[config.mk]
export PLATFORM = ihp-sg13g2
export DESIGN_NAME = clock_div_ctrl
export DESIGN_NICKNAME = d
export VERILOG_FILES = /design/src/rtl/clock_div_ctrl.sv
export SDC_FILE = /design/constraint.sdc
export NUM_CORES = 1
export LEC_CHECK = 0
export ABC_AREA = 0
export BUFFER_PORTS_ARGS = -buffer_cell sg13g2_buf_4
export CORE_AREA = 35 35 139 142
export CTS_BUF_LIST = sg13g2_buf_2 sg13g2_buf_4 sg13g2_buf_8
export CTS_CLUSTER_DIAMETER = 100
export DETAILED_ROUTE_END_ITERATION = 8
export DIE_AREA = 0 0 174 177
export PLACE_DENSITY = 0.52
export SLEW_MARGIN = 20
export SYNTH_ARGS = -nofsm -noshare
export SYNTH_HDL_FRONTEND = slang
export SYNTH_SLANG_ARGS = --single-unit
[constraint.sdc]
create_clock -name clk -period 1.41 [get_ports clk]
set_input_delay 0.141 -clock clk [delete_from_list [all_inputs] [get_ports clk]]
set_output_delay 0.141 -clock clk [all_outputs]
set_load 0.05 [all_outputs]
[src/rtl/clock_div_ctrl.sv]
// clock_div_ctrl: sequencing controller for the TRNG ring divider.
// Resets the divider, waits for it to settle, then samples raw_bit on every
// synchronised rising edge of div_clk and packs the samples into words.
//
// Output handshake: word_out/word_valid form a valid/ready source. Once
// word_valid rises, word_out is held stable and word_valid stays high until a
// cycle with word_ready high; that cycle is the transfer. word_valid drops on
// the following cycle. word_ready is ignored whenever word_valid is low.
module clock_div_ctrl #(
  parameter int SETTLE_CYCLES = 8,
  parameter int WORD_BITS     = 8,
  parameter int SYNC_STAGES   = 2,
  parameter int TIMEOUT       = 255
) (
  input  logic                 clk,
  input  logic                 rst,
  input  logic                 run,
  input  logic                 mode_auto,
  input  logic [1:0]           sel_cfg,
  input  logic                 div_clk,
  input  logic                 raw_bit,
  output logic [1:0]           div_sel,
  output logic                 div_rst_n,
  output logic [WORD_BITS-1:0] word_out,
  output logic                 word_valid,
  input  logic                 word_ready,
  output logic                 busy,
  output logic                 timeout_err
);

  localparam int SET_W = $clog2(SETTLE_CYCLES + 1);
  localparam int BIT_W = $clog2(WORD_BITS + 1);
  localparam int TO_W  = $clog2(TIMEOUT + 1);

  localparam logic [SET_W-1:0] SETTLE_LAST = SET_W'(SETTLE_CYCLES - 1);
  localparam logic [BIT_W-1:0] BIT_LAST    = BIT_W'(WORD_BITS - 1);
  localparam logic [TO_W-1:0]  TO_LAST     = TO_W'(TIMEOUT - 1);

  typedef enum logic [2:0] {
    IDLE    = 3'd0,
    DIV_RST = 3'd1,
    SETTLE  = 3'd2,
    COLLECT = 3'd3,
    PRESENT = 3'd4
  } state_t;

  state_t                 state_q;
  logic [SYNC_STAGES-1:0] sync_q;
  logic                   prev_q;
  logic                   rise;
  logic                   rst_cnt_q;
  logic [SET_W-1:0]       settle_cnt_q;
  logic [BIT_W-1:0]       bit_cnt_q;
  logic [TO_W-1:0]        to_cnt_q;

  // Bring div_clk into the clk domain and keep one extra stage for edge detect.
  always_ff @(posedge clk) begin
    if (rst) begin
      sync_q <= '0;
      prev_q <= 1'b0;
    end else begin
      sync_q <= {sync_q[SYNC_STAGES-2:0], div_clk};
      prev_q <= sync_q[SYNC_STAGES-1];
    end
  end

  assign rise = sync_q[SYNC_STAGES-1] & ~prev_q;
  assign busy = (state_q != IDLE);

  // Sequencer: divider reset, settle, collect samples, present the word.
  always_ff @(posedge clk) begin
    if (rst) begin
      state_q      <= IDLE;
      div_sel      <= 2'd0;
      div_rst_n    <= 1'b0;
      word_out     <= '0;
      word_valid   <= 1'b0;
      timeout_err  <= 1'b0;
      rst_cnt_q    <= 1'b0;
      settle_cnt_q <= '0;
      bit_cnt_q    <= '0;
      to_cnt_q     <= '0;
    end else begin
      case (state_q)
        IDLE: begin
          div_rst_n  <= 1'b0;
          word_valid <= 1'b0;
          if (run) begin
            div_sel     <= sel_cfg;
            timeout_err <= 1'b0;
            rst_cnt_q   <= 1'b0;
            state_q     <= DIV_RST;
          end
        end

        DIV_RST: begin
          // Two cycles with the divider held in reset.
          div_rst_n <= 1'b0;
          if (rst_cnt_q) begin
            div_rst_n    <= 1'b1;
            settle_cnt_q <= '0;
            state_q      <= SETTLE;
          end else begin
            rst_cnt_q <= 1'b1;
          end
        end

        SETTLE: begin
          // Edges seen here are ignored; the divider output is not trusted yet.
          if (settle_cnt_q == SETTLE_LAST) begin
            bit_cnt_q <= '0;
            to_cnt_q  <= '0;
            state_q   <= COLLECT;
          end else begin
            settle_cnt_q <= settle_cnt_q + 1'b1;
          end
        end

        COLLECT: begin
          // A stall is reported even when run drops in the same cycle.
          if (!rise && (to_cnt_q == TO_LAST)) begin
            timeout_err <= 1'b1;
            word_valid  <= 1'b0;
            div_rst_n   <= 1'b0;
            state_q     <= IDLE;
          end else if (!run) begin
            div_rst_n <= 1'b0;
            state_q   <= IDLE;
          end else if (rise) begin
            word_out <= {word_out[WORD_BITS-2:0], raw_bit};
            to_cnt_q <= '0;
            if (bit_cnt_q == BIT_LAST) begin
              word_valid <= 1'b1;
              state_q    <= PRESENT;
            end else begin
              bit_cnt_q <= bit_cnt_q + 1'b1;
            end
          end else begin
            to_cnt_q <= to_cnt_q + 1'b1;
          end
        end

        PRESENT: begin
          // The word is always delivered, even if run has already dropped.
          if (word_ready) begin
            word_valid <= 1'b0;
            if (!run) begin
              div_rst_n <= 1'b0;
              state_q   <= IDLE;
            end else if (mode_auto) begin
              div_sel   <= div_sel + 2'd1;
              div_rst_n <= 1'b0;
              rst_cnt_q <= 1'b0;
              state_q   <= DIV_RST;
            end else begin
              bit_cnt_q <= '0;
              to_cnt_q  <= '0;
              state_q   <= COLLECT;
            end
          end
        end

        default: begin
          state_q <= IDLE;
        end
      endcase
    end
  end

endmodule

==> results of run 1 <==
==> final cells by class <==
class / count / share of cell area, %
Tie cell: 36 / 5.941
Clock inverter: 4 / 0.4950
Timing Repair Buffer: 41 / 10.40
Sequential cell: 36 / 40.10
Inverter: 14 / 1.733
Clock buffer: 9 / 2.970
Multi-Input combinational cell: 175 / 38.37
==> cell families after synthesis <==
group,after synthesis,synth area share (%)
buffers and inverters,26,6.569
other,1,0.1961
and+or+nand+nor,105,25.93
DFF,36,47.65
AOI/OAI and AO/OA,68,18.72
muxes,1,0.5392
xor gates and xnor gates,1,0.3922
==> synth_stat cells (all sizes together) <==
cell | count | area share (%)
xor2 | 1 | 0.39
mux2 | 1 | 0.54
nand4 | 3 | 0.88
a22oi | 3 | 0.88
nand2b | 8 | 2.1
or2 | 3 | 0.74
dfrbpq | 36 | 48
a21o | 6 | 2.1
inv | 14 | 2.1
nand2 | 30 | 6.0
and4 | 2 | 0.78
and2 | 4 | 0.98
nand3 | 6 | 1.5
o21ai | 22 | 5.4
or3 | 5 | 1.8
buf | 12 | 4.5
nor3 | 8 | 2.0
and3 | 4 | 1.4
tiehi | 1 | 0.20
or4 | 1 | 0.39
nor4 | 4 | 1.2
nor2b | 12 | 2.9
a221oi | 9 | 3.5
nand3b | 3 | 1.0
nor2 | 12 | 2.4
a21oi | 28 | 6.9
==> flip-flops by register name (all words and copies together) (netlist names) <==
name,cells
word_valid,1
sync_q,2
to_cnt_q,8
prev_q,1
settle_cnt_q,4
timeout_err,1
rst_cnt_q,1
div_rst_n,1
state_q,3
bit_cnt_q,4
word_out,8
div_sel,2
==> per-stage QoR <==
step | worst slack, ns | util (%) | instance area (µm²) | hold slack (ns)
after floorplan | 0.2192 | - | 3955 | 0.2311
after global placement | 0.1660 | 40.12 | 4246 | 0.2494
after detailed placement | 0.2097 | 40.12 | 4246 | 0.2579
after CTS | 0.1839 | 41.56 | 4398 | 0.05045
after global routing | 0.08150 | 41.56 | 4398 | 0.03621
final | 0.1926 | 41.56 | 4398 | 0.06212
==> worst max-delay path, cell delays in order (launching register included) <==
cell      delay (ns)
dfrbpq_1        0.24
nor2b_1         0.20
and2_1          0.15
a22oi_1         0.09
buf_1           0.16
buf_1           0.11
a221oi_1        0.13
==> power by group <==
group	switching, mW	internal [mW]
logic	0.112	0.0689
registers	0.0133	1.40
clock network	0.248	0.242
==> layer usage <==
| metal | track usage, % | share of wire (%) | vias to the layer above | wire length [µm] |
|---|---|---|---|---|
| Metal1 | - | - | 982 | - |
| Metal2 | 7.797 | 53 | 775 | 3720 |
| Metal3 | 5.272 | 47 | 14 | 3279 |
| Metal4 | 0 | 0.58 | 0 | 41 |
| Metal5 | 0 | 0 | - | 0 |
==> worst min-delay path by stage <==
stage,end,slack (ns),startpoint,depth (start not counted)
floorplan,sync_q[0],0.23,div_clk,1
global placement,sync_q[1],0.25,sync_q[0],1
detailed placement,sync_q[1],0.26,sync_q[0],1
CTS,sync_q[0],0.05,div_clk,2
global route,sync_q[0],0.04,div_clk,2
finish,sync_q[0],0.06,div_clk,2
==> reports/results.ini, run 1 <==
[status]
status=finished clean

[layout]
multi_input_logic_area_um2=1687
drive_gt1_share_pct=11.11
register_area_um2=1764
growth_of_design_area_from_synthesis_to_finish_pct=18.82
total_nets_final=322
layout_common_cells=36 x dfrbpq_1, 36 x tiehi, 31 x buf_4
antennaDiodeCount=0
non_filler_cells_in_the_finished_layout=315
nFillCells=692

[grt]
grt_first_pass_wirelength_mm=11.38
maximum_number_of_pins_on_one_net_before_global_route_repair=9
antenna_found_initial=0
gr-total-overflow=0
grt_pass1_vias=1902
grt_resource_usage_total_pct=3.198

[die]
num_rows=27
floorplan.core_area_um2=10580
die_span_in_x_um=174
floorplan.initialDensity_pct=34.98
tapcell_cnt=0
io-pin-count=23
design.die.area_um2=30800
dieHeight_um=177

[clock_network]
cts_num_sinks=36
cts_setup_buffers=0
number_of_buffers_inserted_by_hold_repair_at_cts=0
inserted_clock_buffers=9
ctsRootBufferMaster=buf_4
clkSlewWorstSetupHoldPaths_ns=0.04
post_cts_resized=0
clk_path_buf_depth=2
tritoncts=built
clk-insertion-delay-late_ns=0.23
total_number_of_h_tree_levels=3

[yosys]
syn-mean-instance-area_um2=15.55
synth_cell_types=33
yosys_warnings=1
post_synth_instance_area_um2=3701
synthesized_instance_count=238
synth_seq_area_share_pct=47.65
postSynthRegisterBits=36

[sta]
layout_worst_path_cycle_share_pct=86.34
skew_ns=0.008109
timing.max_slew.rel_slack_pct=91.77
hold_violations_final=0
max_slew.worst_pin.slew_ns=0.2063
max_freq_mhz=821.4
grt_setup_unrepaired=false
final_period_minus_worst_setup_slack_ns=1.217
timing.setup.tns_ns=0
timing.final.max_slew_violations=0
setup_violations=0
fanout_violations=0

[placed_design]
gp_routability_congestion=0.4894
placed_cells_incl_taps=302
io_buffers=22
dp.final_hpwl_mm=5.567

[critical_path]
r2r_slack_ns=0.19
endpoint_of_the_lowest_slack_register_to_register_path=to_cnt_q[2]
critical_path.max_fanout=8
r2r.worst_path.cells=6
cp-startpoint=state_q[1]
timing.setup.critical_path_class=register to register
critical_path_capture_point=to_cnt_q[2]
timing.critical_path.from_type=register
r2r_start=state_q[1]
crit_required_ns=1.50
worst_ep_arrival_time_ns=1.30
nature_of_the_critical_path_endpoint=register

[power]
p_total_mw=2.089
leakage_nw=398.9
vdd.ir_drop.worst_mv=3.762
areal_power_density_over_the_cells_nw_per_um2=475.0

[route]
total_number_of_vias=1771
post-route-drc-count=0
wl_mm=7.041
detail_route.iter0.violations=61
antenna_violating_nets_post_route=0
routed_wire_length_per_instance_um=22.35
avgViaCountPerCell=5.622
detailedRoute.firstPassIterationCount=4

[job]
max_cap_viol_count=0

[min_path]
holdCritPathClass=primary input to register

(Power assumes the default switching activity.)
==> run 2: changes to the inputs <==
Clock period 1.41 ns to 1.47 ns, I/O delays scaled along.
==> run 2 against run 1 <==
Cell count fell by 0.63%. Clock skew is 0.0010 ns lower. Maximum frequency is 6.8% lower. Non-clock buffer count shrank 2. First-iteration DRC count rose by 33%. Register-to-register slack lost 0.03 ns. Critical endpoint is now to_cnt_q[5].
==> reports/results.ini, run 2 (same netlist as run 1, synthesis figures left out) <==
[status]
status=finished clean

[placed_design]
placed_cells_incl_taps=300  ; -0.66%
detailed_place.area_um2=4233  ; -0.30%
io_buffers=22  ; unchanged
gp_routability_congestion=0.4888  ; -0.12%
dp.final_hpwl_mm=5.478  ; -1.6%
dp_slack_ns=0.1714  ; -0.03834 ns

[clock_network]
cts_num_sinks=36  ; unchanged
total_number_of_h_tree_levels=3  ; unchanged
number_of_buffers_inserted_by_hold_repair_at_cts=0  ; unchanged
cts_setup_buffers=0  ; unchanged
inserted_clock_buffers=9  ; unchanged
ctsRootBufferMaster=buf_4
clk_path_buf_depth=2  ; unchanged
clk-insertion-delay-late_ns=0.23  ; about the same
tritoncts=built
clkSlewWorstSetupHoldPaths_ns=0.05  ; about the same
post_cts_resized=0  ; unchanged

[min_path]
worstHoldEndpoint=sync_q[0]
number_of_instances_on_the_worst_hold_path=2  ; unchanged
holdCritPathClass=primary input to register
holdCritStartpoint=div_clk

[die]
io-pin-count=23  ; unchanged
die_span_in_x_um=174  ; unchanged
dieHeight_um=177  ; unchanged
tapcell_cnt=0  ; unchanged
floorplan.initialDensity_pct=34.98  ; unchanged
design.die.area_um2=30800  ; unchanged
num_rows=27  ; unchanged
floorplan.core_area_um2=10580  ; unchanged

[route]
detail_route.iter0.violations=81  ; +33%
detailedRoute.firstPassIterationCount=4  ; unchanged
route.layer.metal2.wl_mm=3.654  ; -1.8%
antenna_violating_nets_post_route=0  ; unchanged
routed_wire_length_per_instance_um=22.49  ; +0.61%
avgViaCountPerCell=5.744  ; +2.2%
post-route-drc-count=0  ; unchanged
total_number_of_vias=1798  ; +1.5%
metal4_length_um=66  ; +61%
routed-wl-metal3_mm=3.318  ; +1.2%
wl_mm=7.039  ; about the same

[sta]
timing.setup.tns_ns=0  ; unchanged
hold-worst-slack_ns=0.07044  ; +0.008329 ns
final_period_minus_worst_setup_slack_ns=1.306  ; +0.08818 ns
timing.max_slew.rel_slack_pct=89.99  ; -1.8 points
max_freq_mhz=765.9  ; -6.8%
skew_ns=0.007097  ; -0.001012 ns
layout_worst_path_cycle_share_pct=88.82  ; +2.5 points
timing.final.max_slew_violations=0  ; unchanged
fanout_violations=0  ; unchanged
setup_violations=0  ; unchanged
timing.final.ws_setup_ns=0.1644  ; -0.02818 ns
hold_violations_final=0  ; unchanged
max_slew.worst_pin.slew_ns=0.2509  ; +0.04456 ns
grt_setup_unrepaired=false

[power]
power_report.internal_total_mw=1.645  ; -4.1%
seqPwrFrac_pct=67.8  ; about the same
p_total_mw=2.007  ; -3.9%
areal_power_density_over_the_cells_nw_per_um2=457.7  ; -3.6%
share_clk_of_total_power_pct=23.5  ; about the same
sw_frac_of_total_pct=18.01  ; +0.14 points
p_switching_mw=0.3615  ; -3.2%
leakage_nw=397.9  ; -0.23%
vdd.ir_drop.worst_mv=2.880  ; -23%
p_comb_share_pct=8.7  ; about the same

[layout]
nFillCells=686  ; -0.87%
layout_common_cells=36 x dfrbpq_1, 36 x tiehi, 31 x buf_4
growth_of_design_area_from_synthesis_to_finish_pct=18.48
drive_gt1_share_pct=11.50  ; +0.39 points
reg_top3=to_cnt_q x8, word_out x8
antennaDiodeCount=0  ; unchanged
non_filler_cells_in_the_finished_layout=313  ; -0.63%
total_nets_final=320  ; -0.62%
finish.instance_area_um2=4385  ; -0.29%
post-route-util_pct=41.44  ; -0.12 points

[critical_path]
timing.critical_path.from_type=register
r2r.worst_path.cells=6  ; unchanged
endpoint_of_the_lowest_slack_register_to_register_path=to_cnt_q[5]
timing.setup.critical_path_class=register to register
crit_required_ns=1.58  ; +0.08 ns
critical_path.max_fanout=8  ; unchanged
worst_ep_arrival_time_ns=1.42  ; +0.12 ns
r2r_start=state_q[2]
nature_of_the_critical_path_endpoint=register
r2r_slack_ns=0.16  ; -0.03 ns

[grt]
gr-total-overflow=0  ; unchanged
maximum_number_of_pins_on_one_net_before_global_route_repair=9  ; unchanged
grt_resource_usage_total_pct=3.191  ; -0.0063 points
grt_pass1_vias=1820  ; -4.3%
grt_first_pass_wirelength_mm=11.30  ; -0.69%
antenna_found_initial=0  ; unchanged

[job]
max_cap_viol_count=0  ; unchanged

run 2: final cells by class:
type | instances | area (µm²) | share of cell area, %
repair buffers | 39 | 444.5 | 10.14
tie cells | 36 | 261.3 | 5.958
flip-flops and latches | 36 | 1764 | 40.22
multi-input cells | 175 | 1687 | 38.48
clock inverters | 4 | 21.77 | 0.4965
clock buffers | 9 | 130.6 | 2.979
inverters | 14 | 76.20 | 1.738
run 2: worst max-delay path, stage by stage (launching register included):
cell and delay [ns]:
dfrbpq_1 0.26, nand2b_2 0.12, or4_1 0.25, a22oi_1 0.15, buf_1 0.20, a21oi_1 0.10, or2_1 0.11
run 2: worst max path at each step:
stage               startpoint  slack [ns]            to  cells past startpoint
finish              state_q[2]        0.16   to_cnt_q[5]                      6
detailed placement  state_q[0]        0.17   to_cnt_q[7]                      6
global placement    state_q[1]        0.19   to_cnt_q[2]                      5
global route        state_q[1]        0.04   to_cnt_q[2]                      5
floorplan           state_q[0]        0.28  bit_cnt_q[2]                      8
CTS                 state_q[0]        0.16   to_cnt_q[7]                      6
run 2: metal layers:
| layer | GRT usage [%] | up-vias | part of all wire (%) |
|---|---|---|---|
| Metal1 | - | 978 | - |
| Metal2 | 7.654 | 807 | 52 |
| Metal3 | 5.361 | 13 | 47 |
| Metal4 | 0 | 0 | 0.94 |
| Metal5 | 0 | - | 0 |
run 2: power groups by stage:
stage	Sequential [mW]	Combinational [mW]	Clock, mW
6_report	1.36	0.174	0.473
5_1_grt	1.36	0.193	0.539
4_1_cts	1.36	0.173	0.496
3_5_place_dp	1.38	0.173	0
3_3_place_gp	1.38	0.175	0
2_1_floorplan	1.38	0.133	0
